===== config.mk =====
export PLATFORM = ihp-sg13g2
export DESIGN_NAME = digit_serial_adder
export DESIGN_NICKNAME = d
export VERILOG_FILES = /design/src/rtl/digit_serial_pkg.sv /design/src/rtl/cla_digit.sv /design/src/rtl/digit_serial_adder.sv
export SDC_FILE = /design/constraint.sdc
export NUM_CORES = 1
export LEC_CHECK = 0
export BUFFER_PORTS_ARGS = -buffer_cell sg13g2_buf_2
export CAP_MARGIN = 30
export CELL_PAD_IN_SITES_DETAIL_PLACEMENT = 1
export CELL_PAD_IN_SITES_GLOBAL_PLACEMENT = 2
export CORE_ASPECT_RATIO = 0.9
export CORE_MARGIN = 17
export CORE_UTILIZATION = 35
export CTS_CLUSTER_DIAMETER = 30
export CTS_CLUSTER_SIZE = 5
export DETAILED_ROUTE_END_ITERATION = 10
export PLACE_DENSITY_LB_ADDON = 0.1
export SKIP_CTS_REPAIR_TIMING = 1
export SLEW_MARGIN = 20
export SYNTH_ARGS = -nofsm -noshare
export SYNTH_HDL_FRONTEND = slang
export SYNTH_SLANG_ARGS = --single-unit

===== constraint.sdc =====
create_clock -name clk -period 1.9 [get_ports clk]
set_clock_uncertainty 0.05 [all_clocks]
set_input_delay 0.38 -clock clk [delete_from_list [all_inputs] [get_ports clk]]
set_output_delay 0.38 -clock clk [all_outputs]
set_load 0.03 [all_outputs]

===== src/rtl/digit_serial_pkg.sv =====
// -----------------------------------------------------------------------------
// digit_serial_pkg
// Shared definitions for the digit-serial adder:
//   WIDTH_DEF / DIGIT_DEF : default operand width and bits added per cycle
//   NDIG_DEF              : digits per operand (cycles spent in RUN)
//   CNT_W_DEF             : width of the digit counter for the defaults
//   state_t, S_*          : FSM state encoding
//   cnt_width()           : digit-counter width for any digit count
// -----------------------------------------------------------------------------
package digit_serial_pkg;

   localparam int WIDTH_DEF = 12;
   localparam int DIGIT_DEF = 3;
   localparam int NDIG_DEF  = WIDTH_DEF / DIGIT_DEF;

   // A counter for a single digit still needs one bit to exist.
   function automatic int cnt_width(input int ndig);
      return (ndig > 1) ? $clog2(ndig) : 1;
   endfunction

   localparam int CNT_W_DEF = cnt_width(NDIG_DEF);

   typedef logic [1:0] state_t;

   localparam state_t S_IDLE = 2'd0;
   localparam state_t S_RUN  = 2'd1;
   localparam state_t S_DONE = 2'd2;

endpackage


===== src/rtl/cla_digit.sv =====
// -----------------------------------------------------------------------------
// cla_digit
// Combinational DIGIT-bit carry look-ahead adder slice.
// Ports:
//   x, y : DIGIT-bit addends
//   ci   : carry in
//   s    : DIGIT-bit sum
//   co   : carry out of the top bit
// Every carry is expanded into its full generate/propagate sum-of-products,
// so no carry depends on another carry of the same slice.
// -----------------------------------------------------------------------------
module cla_digit #(
   parameter int DIGIT = 3
) (
   input  logic [DIGIT-1:0] x,
   input  logic [DIGIT-1:0] y,
   input  logic             ci,
   output logic [DIGIT-1:0] s,
   output logic             co
);

   logic [DIGIT-1:0] g;
   logic [DIGIT-1:0] p;
   logic [DIGIT:0]   c;

   assign g = x & y;
   assign p = x ^ y;

   // NOTE: every variable written in always_comb gets a default first, so no
   // path through the block leaves it unassigned and infers a latch.
   always_comb begin
      logic term_c;
      logic term_p;
      c = '0;
      c[0] = ci;
      for (int i = 0; i < DIGIT; i++) begin
         // c[i+1] = g[i] | p[i]g[i-1] | ... | p[i]..p[0]ci
         term_c = 1'b0;
         term_p = 1'b1;
         for (int j = i; j >= 0; j--) begin
            term_c = term_c | (term_p & g[j]);
            term_p = term_p & p[j];
         end
         c[i+1] = term_c | (term_p & ci);
      end
   end

   assign s  = p ^ c[DIGIT-1:0];
   assign co = c[DIGIT];

endmodule


===== src/rtl/digit_serial_adder.sv =====
// -----------------------------------------------------------------------------
// digit_serial_adder
// Adds two WIDTH-bit operands plus a carry-in, DIGIT bits per clock, through a
// single carry look-ahead slice. Handshaked operand input and result output.
// Ports:
//   clk, rst_n          : clock, synchronous active-low reset
//   in_valid, in_ready  : operand handshake (in_ready only in IDLE)
//   a, b, cin           : operands and carry into bit 0
//   out_valid, out_ready: result handshake (out_valid only in DONE)
//   sum, cout           : (a+b+cin) mod 2^WIDTH and carry out of bit WIDTH-1;
//                         held from DONE until the next result completes
//   busy                : FSM is not in IDLE
// Timing: accepted at cycle T, RUN during T+1..T+NDIG, out_valid from
// T+1+NDIG. The earliest next accept is the cycle after the drain.
// -----------------------------------------------------------------------------
module digit_serial_adder
   import digit_serial_pkg::*;
#(
   parameter int WIDTH = WIDTH_DEF,
   parameter int DIGIT = DIGIT_DEF
) (
   input  logic             clk,
   input  logic             rst_n,
   input  logic             in_valid,
   output logic             in_ready,
   input  logic [WIDTH-1:0] a,
   input  logic [WIDTH-1:0] b,
   input  logic             cin,
   output logic             out_valid,
   input  logic             out_ready,
   output logic [WIDTH-1:0] sum,
   output logic             cout,
   output logic             busy
);

   localparam int NDIG  = (DIGIT > 0) ? (WIDTH / DIGIT) : 1;
   localparam int CNT_W = cnt_width(NDIG);
   localparam logic [CNT_W-1:0] LAST_DIG = CNT_W'(NDIG - 1);

   // Configuration guards, evaluated at elaboration.
   if ((DIGIT < 1) ? 1'b1 : ((WIDTH % DIGIT) != 0)) begin : g_bad_cfg
      $error("digit_serial_adder: WIDTH (%0d) must be a positive multiple of DIGIT (%0d)",
             WIDTH, DIGIT);
   end
   if (WIDTH == WIDTH_DEF && DIGIT == DIGIT_DEF &&
       (NDIG != NDIG_DEF || CNT_W != CNT_W_DEF)) begin : g_pkg_mismatch
      $error("digit_serial_adder: derived constants disagree with digit_serial_pkg");
   end

   state_t           state_q;
   logic [WIDTH-1:0] a_q;
   logic [WIDTH-1:0] b_q;
   logic             carry_q;
   logic [CNT_W-1:0] cnt_q;
   logic [WIDTH-1:0] acc_q;    // partial sum being assembled during RUN
   logic [WIDTH-1:0] sum_q;    // visible result, only replaced on completion
   logic             cout_q;

   logic [DIGIT-1:0] dig_s;
   logic             dig_co;
   logic [WIDTH-1:0] acc_next;

   cla_digit #(
      .DIGIT (DIGIT)
   ) u_cla (
      .x  (a_q[DIGIT-1:0]),
      .y  (b_q[DIGIT-1:0]),
      .ci (carry_q),
      .s  (dig_s),
      .co (dig_co)
   );

   // Partial sum with the current digit dropped into place; on the last
   // digit this is the complete result.
   always_comb begin
      acc_next = acc_q;
      acc_next[cnt_q*DIGIT +: DIGIT] = dig_s;
   end

   // NOTE: sequential state uses non-blocking assignments so every register
   // samples pre-edge values, independent of statement order.
   always_ff @(posedge clk) begin
      if (!rst_n) begin
         state_q <= S_IDLE;
         a_q     <= '0;
         b_q     <= '0;
         carry_q <= 1'b0;
         cnt_q   <= '0;
         acc_q   <= '0;
         sum_q   <= '0;
         cout_q  <= 1'b0;
      end else begin
         case (state_q)
            S_IDLE: begin
               if (in_valid) begin
                  a_q     <= a;
                  b_q     <= b;
                  carry_q <= cin;
                  cnt_q   <= '0;
                  acc_q   <= '0;
                  state_q <= S_RUN;
               end
            end
            S_RUN: begin
               acc_q   <= acc_next;
               carry_q <= dig_co;
               a_q     <= a_q >> DIGIT;
               b_q     <= b_q >> DIGIT;
               cnt_q   <= cnt_q + 1'b1;
               if (cnt_q == LAST_DIG) begin
                  sum_q   <= acc_next;
                  cout_q  <= dig_co;
                  cnt_q   <= '0;
                  state_q <= S_DONE;
               end
            end
            S_DONE: begin
               // Drain only; operands offered now are not looked at.
               if (out_ready) begin
                  state_q <= S_IDLE;
               end
            end
            default: begin
               state_q <= S_IDLE;
            end
         endcase
      end
   end

   assign in_ready  = (state_q == S_IDLE);
   assign out_valid = (state_q == S_DONE);
   assign busy      = (state_q != S_IDLE);
   assign sum       = sum_q;
   assign cout      = cout_q;

endmodule


# Word level (Yosys, flattened, before mapping)
# Cells that the tools add are included.
# word_totals
reg_bits,54
inputBits,29
wordCells,59
# op_classes
addsub,2
multipliers,1
eq_ne,6
shift,2
muxes,16
bitwise_logic,18
reduce_logical,6
# op_table
cell,count
12-bit case mux with 2 select lines,3
12-bit 2-to-1 mux,3
4-bit negator with 34-bit output,1
"3-bit by 34-bit variable shift with 12-bit output, first input constant",1
3-bit by 34-bit indexed part select with 12-bit output,1
12-bit bitwise mux,1
2-bit 2-to-1 mux,5
1-bit bitwise AND,9
1-bit bitwise OR,6
2-bit case mux with 3 select lines,1
3-bit bitwise XOR,2
"2-bit == test, second input constant",2
"2-bit by 2-bit multiplier with 4-bit output, second input constant",1
"2-bit inequality test, second input constant",2
2-bit case mux with 2 select lines,1
2-bit AND reduction,2
2-bit nonzero test,2
3-bit bitwise AND,1
3-bit AND reduction,1
"2-bit by 1-bit adder with 2-bit output, second input constant",1
"2-bit by 1-bit == test with 1-bit output, second input constant",1
2-bit zero test,1
"2-bit by 1-bit inequality test with 1-bit output, second input constant",1
1-bit case mux with 2 select lines,1
1-bit 2-to-1 mux,1

# Logic depth before layout (Yosys ltp)
# Gate-level depths: netlist of the first run.
# depth
word_depth,8
depth_mapped,6
ltp_nobuf,4

# Hierarchy
# From an unflattened synthesis of the first run, not the netlist that was laid out.
# hier_totals
cells_unflattened,272
area_unflattened_um2,4586.5
# by_module_without_submodules
mod,instances,cells_each,area_per_inst_um2
digit_serial_adder,1,255,4401.4
cla_digit,1,17,185.1

# Worst setup path before layout of the first run
# OpenSTA, ideal clock, no wires.
# synth_timing
path_type,flip-flop to output port
from,register state_q[0]
to,output busy
t_arrival_ns,0.698
required_ns,1.470
setup_slack_ns,0.772
stages_incl_launch_ff,3
n_path_buf,0
path_cell_list,dfrbpq_1 > nor2_1 > inv_1
# synth_via
elab_chain_cells,1
# synth_rtl
element,line,source
start: declaration,digit_serial_adder.sv:50,state_t state_q;
start signal: assignment,digit_serial_adder.sv:84,state_q <= S_IDLE;
start signal: assignment,digit_serial_adder.sv:101,state_q <= S_RUN;
start signal: assignment,digit_serial_adder.sv:114,state_q <= S_DONE;
2-bit nonzero test,digit_serial_adder.sv:132,assign busy = (state_q != S_IDLE);
end: declaration,digit_serial_adder.sv:33,output logic busy
# No other way between the ends.

# Worst setup path in the final report of the first run
# layout_timing
from,register state_q[0]
to,register a_q[2]
# layout_via
elab_chain_cells,3
elab_cells_between_ends,6
cone_classes,eq/ne: 2; mux: 1; reduce/logical: 3
# layout_rtl
element,line,source
2-bit by 1-bit == test with 1-bit output / 2-bit zero test (equally long branches),digit_serial_adder.sv:93,case (state_q)
2-bit nonzero test (no source line) / 2-bit inequality test (equally long branches),--,
2-bit AND reduction (no source line),--,
end signal: assignment,digit_serial_adder.sv:107,a_q <= a_q >> DIGIT;
end: declaration,digit_serial_adder.sv:51,logic [WIDTH-1:0] a_q;
# Several ways; a longest one is shown, not always the timed one.
# A chain may end at the register's enable or synchronous reset.

==> results of run 1 <==
[flip-flops by register name, indices dropped and copies added (netlist names)]
| signal | flops |
|---|---|
| a_q | 12 |
| acc_q | 9 |
| b_q | 12 |
| carry_q | 1 |
| cnt_q | 2 |
| cout | 1 |
| state_q | 2 |
| sum | 12 |
[kinds of logic after synthesis]
logic type | synth area share
XOR/XNOR | 0.0153
AND/OR/NAND/NOR | 0.194
flip-flops | 0.526
buffers and inverters | 0.0600
multiplexers | 0.0718
AO/OA/AOI/OAI | 0.131
other | 0.00153
[power by group through the flow]
stage | sequential [mW] | combinational [mW] | clock, mW
after floorplan | 1.53 | 0.157 | 0
after detailed placement | 1.54 | 0.200 | 0
after global routing | 1.52 | 0.226 | 0.502
final | 1.52 | 0.199 | 0.434
after global placement | 1.54 | 0.198 | 0
after CTS | 1.52 | 0.201 | 0.454
[routing by layer]
metal / GRT usage / up-vias / share of wire
Metal5: 0 / - / 0
Metal3: 0.0943 / 6 / 0.47
Metal2: 0.127 / 868 / 0.52
Metal1: - / 1137 / -
Metal4: 0 / 0 / 0.0064
[per-stage QoR]
step | area (µm²) | hold slack (ns) | setup WS (ns)
floorplan | 5110 | 0.218 | 0.772
global placement | 5430 | 0.233 | 0.499
detailed placement | 5430 | 0.236 | 0.477
CTS | 5590 | 0.250 | 0.629
global route | 5590 | 0.239 | 0.506
finish | 5590 | 0.248 | 0.637
[area by class of cell]
| class | instances | area share |
|---|---|---|
| multi-input combinational | 197 | 0.350 |
| tie | 51 | 0.0662 |
| clock buffer | 9 | 0.0234 |
| timing repair buffer | 67 | 0.104 |
| sequential | 51 | 0.447 |
| inverter | 4 | 0.00390 |
| clock inverter | 5 | 0.00487 |
[placed cells by master, fill, tap and decap left out, drive strengths merged, types with 2 or more instances in the layout]
| master | instances |
|---|---|
| a21oi | 43 |
| a221oi | 2 |
| a22oi | 8 |
| buf | 76 |
| dfrbpq | 51 |
| inv | 9 |
| mux2 | 18 |
| nand2 | 48 |
| nand2b | 24 |
| nand3 | 10 |
| nand4 | 3 |
| nor2 | 16 |
| o21ai | 11 |
| or2 | 3 |
| or3 | 2 |
| tiehi | 51 |
| xnor2 | 4 |
[worst min path at each step]
stage,endpoint,slack [ns],cells past startpoint
after detailed placement,b_q[4]$_SDFFE_PN0P_,0.24,2
after CTS,b_q[4]$_SDFFE_PN0P_,0.25,2
after floorplan,acc_q[2]$_SDFFE_PN0P_,0.22,2
after global placement,sum[10]$_SDFFE_PN0P_,0.23,2
final,sum[3]$_SDFFE_PN0P_,0.25,2
after global routing,b_q[11]$_SDFFE_PN0P_,0.24,3
[worst reg2reg max path, stage by stage (launching register included)]
cell      delay [ns]
dfrbpq_1        0.25
o21ai_1         0.32
buf_8           0.17
buf_1           0.16
nand2_1         0.10
a21oi_1         0.09
==> impl_metrics.py, run 1 <==
metrics = {
    "floorplan": {
        "fp-row-count": 28,
        "ios": 45,
        "n_tap_cell": 0,
        "die_w_um": 157,
        "dieHeight_um": 145,
        "dieArea_mm2": 0.0227,
        "core_area_mm2": 0.0130,
        "initial_core_util": 0.367,
    },
    "power": {
        "intPower_mw": 1.77,
        "leakagePower_nw": 447,
        "pwr-share-seq": 0.706,
        "p_sw_mw": 0.378,
        "ir_worst_vdd_uv": 4840,
        "powerDensity_mw_per_mm2": 385,
        "p_clk_frac": 0.202,
        "pwr-share-comb": 0.093,
        "swShare": 0.176,
        "p_total_mw": 2.15,
    },
    "routing": {
        "avgRoutedWirePerCell_um": 22.5,
        "wl_mm": 8.65,
        "drt_iter0_drc": 112,
        "metal3_length_mm": 4.08,
        "postRouteAntennaNets": 0,
        "dr.pass1.iters": 4,
        "vias": 2011,
        "drc": 0,
        "metal4_length_um": 55,
        "wl_metal2_mm": 4.52,
        "vias_per_cell": 5.24,
    },
    "synthesis": {
        "yosys_warnings": 1,
        "ys_seq_area_frac": 0.526,
        "yosysMostFrequentCell": "dfrbpq_1",
        "synthTopCellsByCount": "dfrbpq_1 (51), nand2_1 (48), a21oi_1 (42)",
        "synth.ff_latch_count": 51,
        "yosys.area.top_type_share": 0.526,
        "avgSynthCellArea_um2": 17.5,
        "ys.flop_type": "dfrbpq_1",
        "syn-cell-area_mm2": 0.00475,
        "netlist_top_cells_area": "dfrbpq_1 (53%), a21oi_1 (8.0%), nand2_1 (7.3%)",
        "synth_top_area_cell": "dfrbpq_1",
        "synth_cell_types": 31,
        "syn_inst": 272,
    },
    "final_layout": {
        "drive_gt1_frac": 0.188,
        "nFillCells": 923,
        "nNetsFinal": 410,
        "area_delta_synth_final_pct": 17.7,
        "multiInputGateArea_mm2": 0.00196,
        "antennaDiodeCount": 0,
        "fin_util": 0.431,
        "fin_cells": 384,
        "seq_area_mm2": 0.00250,
    },
    "setup_path": {
        "worstSetupEndpointType": "register",
        "critPathArrivalTime_ns": 1.32,
        "crit_start": "state_q[0]$_SDFFE_PN0P_",
        "timing.reg2reg.setup_slack_ns": 0.64,
        "r2r_cells": 5,
        "crit_fanout": 8,
        "cp_slowest_cell": "o21ai_1",
        "r2r_start": "state_q[0]$_SDFFE_PN0P_",
        "critPathMaxStageDelay_ns": 0.32,
        "setup.worst_path.start_class": "register",
        "cp_data_required_time_ns": 1.96,
        "path_class": "reg2reg",
        "cp_num_cells": 5,
        "critPathTopFamily": "compound AO/OA/AOI/OAI gates",
        "crit_chain": "o21ai_1 > buf_8 > buf_1 > nand2_1 > a21oi_1",
        "timing.rr.end": "a_q[2]$_SDFFE_PN0P_",
        "critPathBufInv": 2,
        "endpoint": "a_q[2]$_SDFFE_PN0P_",
    },
    "sta": {
        "drv_fanout": 0,
        "drv_slew": 0,
        "tightest_slew_ns": 0.339,
        "layout_min_cycle_time_ns": 1.26,
        "fin_crit_sh": 0.665,
        "relSlewSlack": 0.865,
        "tns_ns": 0,
        "fmax_mhz": 792,
        "hold_viol": 0,
        "finalSetupViolations": 0,
        "rsz0062_at_grt": "false",
    },
    "clock_tree": {
        "clk_pin_slew_ns": 0.05,
        "cts_made_buffers": 9,
        "clkLatencyLatePin_ns": 0.24,
        "clockBufferDepth": 2,
        "cts_tree": "done",
        "cts_root_buf": "buf_4",
        "clock_sinks": 51,
        "htree_levels": 3,
    },
    "placed_design": {
        "port_buffers": 44,
        "dp.cells": 370,
        "gp_congestion": 0.476,
        "place_hpwl_mm": 6.81,
    },
    "worst_hold_path": {
        "worstHoldStart": "acc_q[3]$_SDFFE_PN0P_",
        "hp-class": "reg2reg",
    },
    "grt": {
        "grt_start_max_net_pins": 9,
        "antenna_found_initial": 0,
        "grt_overflow": 0,
        "grt_pass1_vias": 2262,
        "grt_pass1_wl_mm": 14.0,
        "grt_use_total": 0.0547,
    },
    "flow_run": {
        "maxCapViolCount": 0,
    },
    "status": {
        "status": "complete, no violations",
    },
}
Power figures use the tool's default switching activity.
==> run 2: changes to the inputs <==
==> constraint.sdc (replaced) <==
create_clock -name clk -period 1.3 [get_ports clk]
set_clock_uncertainty 0.05 [all_clocks]
set_input_delay 0.26 -clock clk [delete_from_list [all_inputs] [get_ports clk]]
set_output_delay 0.26 -clock clk [all_outputs]
set_load 0.03 [all_outputs]
==> impl_metrics.py, run 2 (synthesis gave the netlist of run 1 again) <==
metrics = {
    "clock_tree": {
        "clkLatencyLatePin_ns": 0.24,
        "cts_tree": "done",
        "clock_sinks": 51,
        "clk_pin_slew_ns": 0.05,
        "htree_levels": 3,
        "cts_root_buf": "buf_4",
        "cts_made_buffers": 9,
        "clockBufferDepth": 2,
    },
    "setup_path": {
        "cp_data_required_time_ns": 0.99,
        "setup.worst_path.start_class": "register",
        "r2r_cells": 6,
        "critPathArrivalTime_ns": 0.82,
        "worstSetupEndpointType": "output port",
        "crit_fanout": 6,
        "path_class": "reg2out",
    },
    "routing": {
        "dr.pass1.iters": 4,
        "drc": 0,
        "postRouteAntennaNets": 0,
        "avgRoutedWirePerCell_um": 22.6,
        "vias": 2073,
        "vias_per_cell": 5.30,
        "wl_mm": 8.82,
        "drt_iter0_drc": 45,
    },
    "final_layout": {
        "drive_gt1_frac": 0.205,
        "fin_util": 0.438,
        "nFillCells": 943,
        "antennaDiodeCount": 0,
        "multiInputGateArea_mm2": 0.00196,
        "seq_area_mm2": 0.00250,
        "layout_common_cells": "dfrbpq_1 (51), tiehi (51), buf_2 (49), nand2_1 (48), a21oi_1 (42)",
        "nNetsFinal": 417,
        "area_delta_synth_final_pct": 19.6,
    },
    "power": {
        "p_total_mw": 3.15,
        "leakagePower_nw": 437,
        "ir_worst_vdd_uv": 6640,
        "powerDensity_mw_per_mm2": 555,
    },
    "sta": {
        "drv_fanout": 0,
        "tns_ns": 0,
        "setup_ws_ns": 0.169,
        "layout_min_cycle_time_ns": 1.13,
        "finalSetupViolations": 0,
        "rsz0062_at_grt": "false",
        "fin_crit_sh": 0.870,
        "drv_slew": 0,
        "relSlewSlack": 0.896,
        "fmax_mhz": 884,
        "hold_viol": 0,
        "tightest_slew_ns": 0.261,
    },
    "grt": {
        "grt_start_max_net_pins": 9,
        "busiest_layer": "Metal2",
        "grt_use_metal2": 0.126,
        "grt_use_total": 0.0558,
        "grt_pass1_vias": 2346,
        "grt_pass1_wl_mm": 14.4,
        "grt_overflow": 0,
        "antenna_found_initial": 0,
        "gr-usage-metal3": 0.0994,
        "use_metal4": 0,
    },
    "floorplan": {
        "n_tap_cell": 0,
        "ios": 45,
        "die_w_um": 157,
        "core_area_mm2": 0.0130,
        "fp-row-count": 28,
        "dieArea_mm2": 0.0227,
        "initial_core_util": 0.367,
        "dieHeight_um": 145,
    },
    "placed_design": {
        "gp_congestion": 0.476,
        "port_buffers": 44,
        "place_hpwl_mm": 6.92,
        "pre_cts_slack_ns": 0.151,
    },
    "worst_hold_path": {
        "hp-class": "in2reg",
        "min_path_cells": 3,
    },
    "flow_run": {
        "maxCapViolCount": 0,
    },
    "status": {
        "status": "complete, no violations",
    },
}
-- run 2: final cells by class --
type,instances,area share
Tie cell,51,0.0652
Clock inverter,5,0.00479
Multi-Input combinational cell,197,0.345
Clock buffer,9,0.0230
Timing Repair Buffer,74,0.119
Inverter,4,0.00383
Sequential cell,51,0.440
-- run 2: metal layers --
| layer | part of all wire | routed length, µm |
|---|---|---|
| Metal2 | 0.52 | 4620 |
| Metal3 | 0.48 | 4200 |
| Metal4 | 0.00057 | 5 |
| Metal5 | 0 | 0 |
-- run 2: per-stage QoR --
step	hold WS [ns]	instances	cell area, µm²
after floorplan	0.218	322	5110
after global placement	0.229	376	5510
after detailed placement	0.234	377	5520
after CTS	0.140	391	5680
after global routing	0.132	391	5680
final	0.153	391	5680
-- run 2: critical path, stage by stage (launching register included) --
cell      delay, ns
dfrbpq_1       0.19
buf_2          0.10
inv_1          0.05
nor2_1         0.10
buf_2          0.15
-- run 2: report_power, final --
group	switching [mW]	total [mW]	internal, mW
logic	0.158	0.305	0.147
registers	0.0306	2.22	2.19
clock network	0.359	0.626	0.267
-- run 2: final timing paths --
check / from / slack (ns) / to
hold / removal: b[10] / 0.15 / b_q[10]$_SDFFE_PN0P_
setup / recovery: state_q[1]$_SDFFE_PN0P_ / 0.17 / out_valid
hold reg to reg: a_q[5]$_SDFFE_PN0P_ / 0.24 / a_q[5]$_SDFFE_PN0P_
setup reg to reg: state_q[0]$_SDFFE_PN0P_ / 0.20 / b_q[4]$_SDFFE_PN0P_
==> run 3: changes to the inputs <==
--- a/config.mk
+++ b/config.mk
@@ -11,7 +11,7 @@
 export CELL_PAD_IN_SITES_GLOBAL_PLACEMENT = 2
 export CORE_ASPECT_RATIO = 0.9
 export CORE_MARGIN = 17
-export CORE_UTILIZATION = 35
+export CORE_UTILIZATION = 34
 export CTS_CLUSTER_DIAMETER = 30
 export CTS_CLUSTER_SIZE = 5
 export DETAILED_ROUTE_END_ITERATION = 10
==> constraint.sdc (replaced) <==
create_clock -name clk -period 0.95 [get_ports clk]
set_clock_uncertainty 0.05 [all_clocks]
set_input_delay 0.19 -clock clk [delete_from_list [all_inputs] [get_ports clk]]
set_output_delay 0.19 -clock clk [all_outputs]
set_load 0.03 [all_outputs]
==> impl_metrics.py, run 3 (synthesis gave the netlist of run 1 again) <==
metrics = {
    "sta": {
        "finalSetupViolations": 44,
        "rsz0062_at_grt": "true",
        "hold_viol": 0,
        "hold-worst-slack_ns": 0.0767,
        "tns_ns": -1.65,
        "relSlewSlack": 0.926,
        "setup_ws_ns": -0.0910,
        "drv_slew": 0,
        "fin_crit_sh": 1.10,
        "tightest_slew_ns": 0.185,
        "fmax_mhz": 961,
        "layout_min_cycle_time_ns": 1.04,
        "drv_fanout": 0,
    },
    "routing": {
        "vias_per_cell": 5.18,
        "metal3_length_mm": 4.15,
        "drt_iter0_drc": 112,
        "metal4_length_um": 77,
        "vias": 2213,
        "wl_mm": 9.61,
        "drc": 0,
        "wl_metal2_mm": 5.38,
        "dr.pass1.iters": 4,
        "postRouteAntennaNets": 0,
        "avgRoutedWirePerCell_um": 22.5,
    },
    "flow_run": {
        "maxCapViolCount": 0,
    },
    "grt": {
        "grt_pass1_vias": 2442,
        "busiest_layer": "Metal2",
        "grt_start_max_net_pins": 9,
        "grt_overflow": 0,
        "grt_use_metal2": 0.148,
        "grt_pass1_wl_mm": 15.5,
        "grt_use_total": 0.0580,
        "use_metal4": 0,
        "antenna_found_initial": 0,
        "gr-usage-metal3": 0.0907,
    },
    "clock_tree": {
        "cts_made_buffers": 9,
        "clockBufferDepth": 2,
        "clock_sinks": 51,
        "cts_root_buf": "buf_4",
        "clk_pin_slew_ns": 0.06,
        "cts_tree": "done",
        "clkLatencyLatePin_ns": 0.24,
        "htree_levels": 3,
    },
    "final_layout": {
        "nFillCells": 946,
        "fin_util": 0.472,
        "area_delta_synth_final_pct": 35.0,
        "layout_commonest_cell": "buf_2",
        "antennaDiodeCount": 0,
        "layout_common_cells": "buf_2 (61), tiehi (51), dfrbpq_1 (44), nand2_1 (35), buf_1 (30)",
        "nNetsFinal": 451,
        "drive_gt1_frac": 0.354,
        "final_area_mm2": 0.00641,
        "fin_cells": 427,
    },
    "setup_path": {
        "crit_fanout": 3,
        "path_class": "reg2out",
        "setup.worst_path.start_class": "register",
        "critPathArrivalTime_ns": 0.80,
        "cp_data_required_time_ns": 0.71,
        "worstSetupEndpointType": "output port",
    },
    "floorplan": {
        "die_w_um": 159,
        "fp-row-count": 29,
        "dieHeight_um": 146,
        "n_tap_cell": 0,
        "dieArea_mm2": 0.0232,
        "initial_core_util": 0.350,
        "ios": 45,
        "core_area_mm2": 0.0136,
    },
    "status": {
        "violations": "setup timing",
        "status": "complete, but fails checks",
    },
    "placed_design": {
        "port_buffers": 44,
        "dpl_cell_area_mm2": 0.00574,
        "dp.cells": 397,
        "pre_cts_slack_ns": -0.0662,
        "gp_congestion": 0.484,
        "place_hpwl_mm": 7.36,
    },
    "power": {
        "powerDensity_mw_per_mm2": 700,
        "p_total_mw": 4.49,
        "leakagePower_nw": 444,
        "ir_worst_vdd_uv": 14900,
    },
    "worst_hold_path": {
        "hp-class": "in2reg",
    },
}
[run 3: cell types whose count changed in the layout (fill, tap and decap cells not counted), moves of 3 or more]
| cell | delta |
|---|---|
| nor2_2 | +3 |
| a21oi_1 | -17 |
| dfrbpq_1 | -7 |
| nand2_1 | -13 |
| nand2_2 | +13 |
| buf_1 | +9 |
| buf_2 | +12 |
| nor2_1 | -3 |
| a21oi_2 | +17 |
| buf_8 | +11 |
| dfrbpq_2 | +7 |
[run 3: routing by layer]
layer	vias to the layer above	share of wire
Metal1	1227	-
Metal3	15	0.43
Metal2	971	0.56
Metal4	0	0.0080
Metal5	-	0
[run 3: area by class of cell]
| cell class | instances | area, µm² | area share |
|---|---|---|---|
| inverter | 4 | 29.0 | 0.00453 |
| timing repair buffer | 108 | 1210 | 0.189 |
| clock buffer | 11 | 145 | 0.0226 |
| tie | 51 | 370 | 0.0577 |
| multi-input combinational | 197 | 2120 | 0.330 |
| clock inverter | 5 | 27.2 | 0.00425 |
| sequential | 51 | 2510 | 0.392 |
[run 3: final timing paths]
path                                              start                   end  slack (ns)  cells after the start
worst min register to register    acc_q[6]$_SDFFE_PN0P_   sum[6]$_SDFFE_PN0P_        0.25                      2
worst max register to register  state_q[1]$_SDFFE_PN0P_   b_q[2]$_SDFFE_PN0P_       -0.07                      6
worst min-delay path                              b[10]  b_q[10]$_SDFFE_PN0P_        0.08                      3
worst max-delay path            state_q[1]$_SDFFE_PN0P_             out_valid       -0.09                      5
[run 3: critical path, cell delays in order, from the launching register on]
cell	delay (ns)
dfrbpq_2	0.21
buf_8	0.08
inv_4	0.02
buf_1	0.06
nor2_2	0.08
buf_8	0.10
[run 3: power breakdown]
group          switching, mW  internal, mW
clock network          0.506         0.389
registers             0.0383          3.00
logic                  0.256         0.294
total                  0.800          3.68
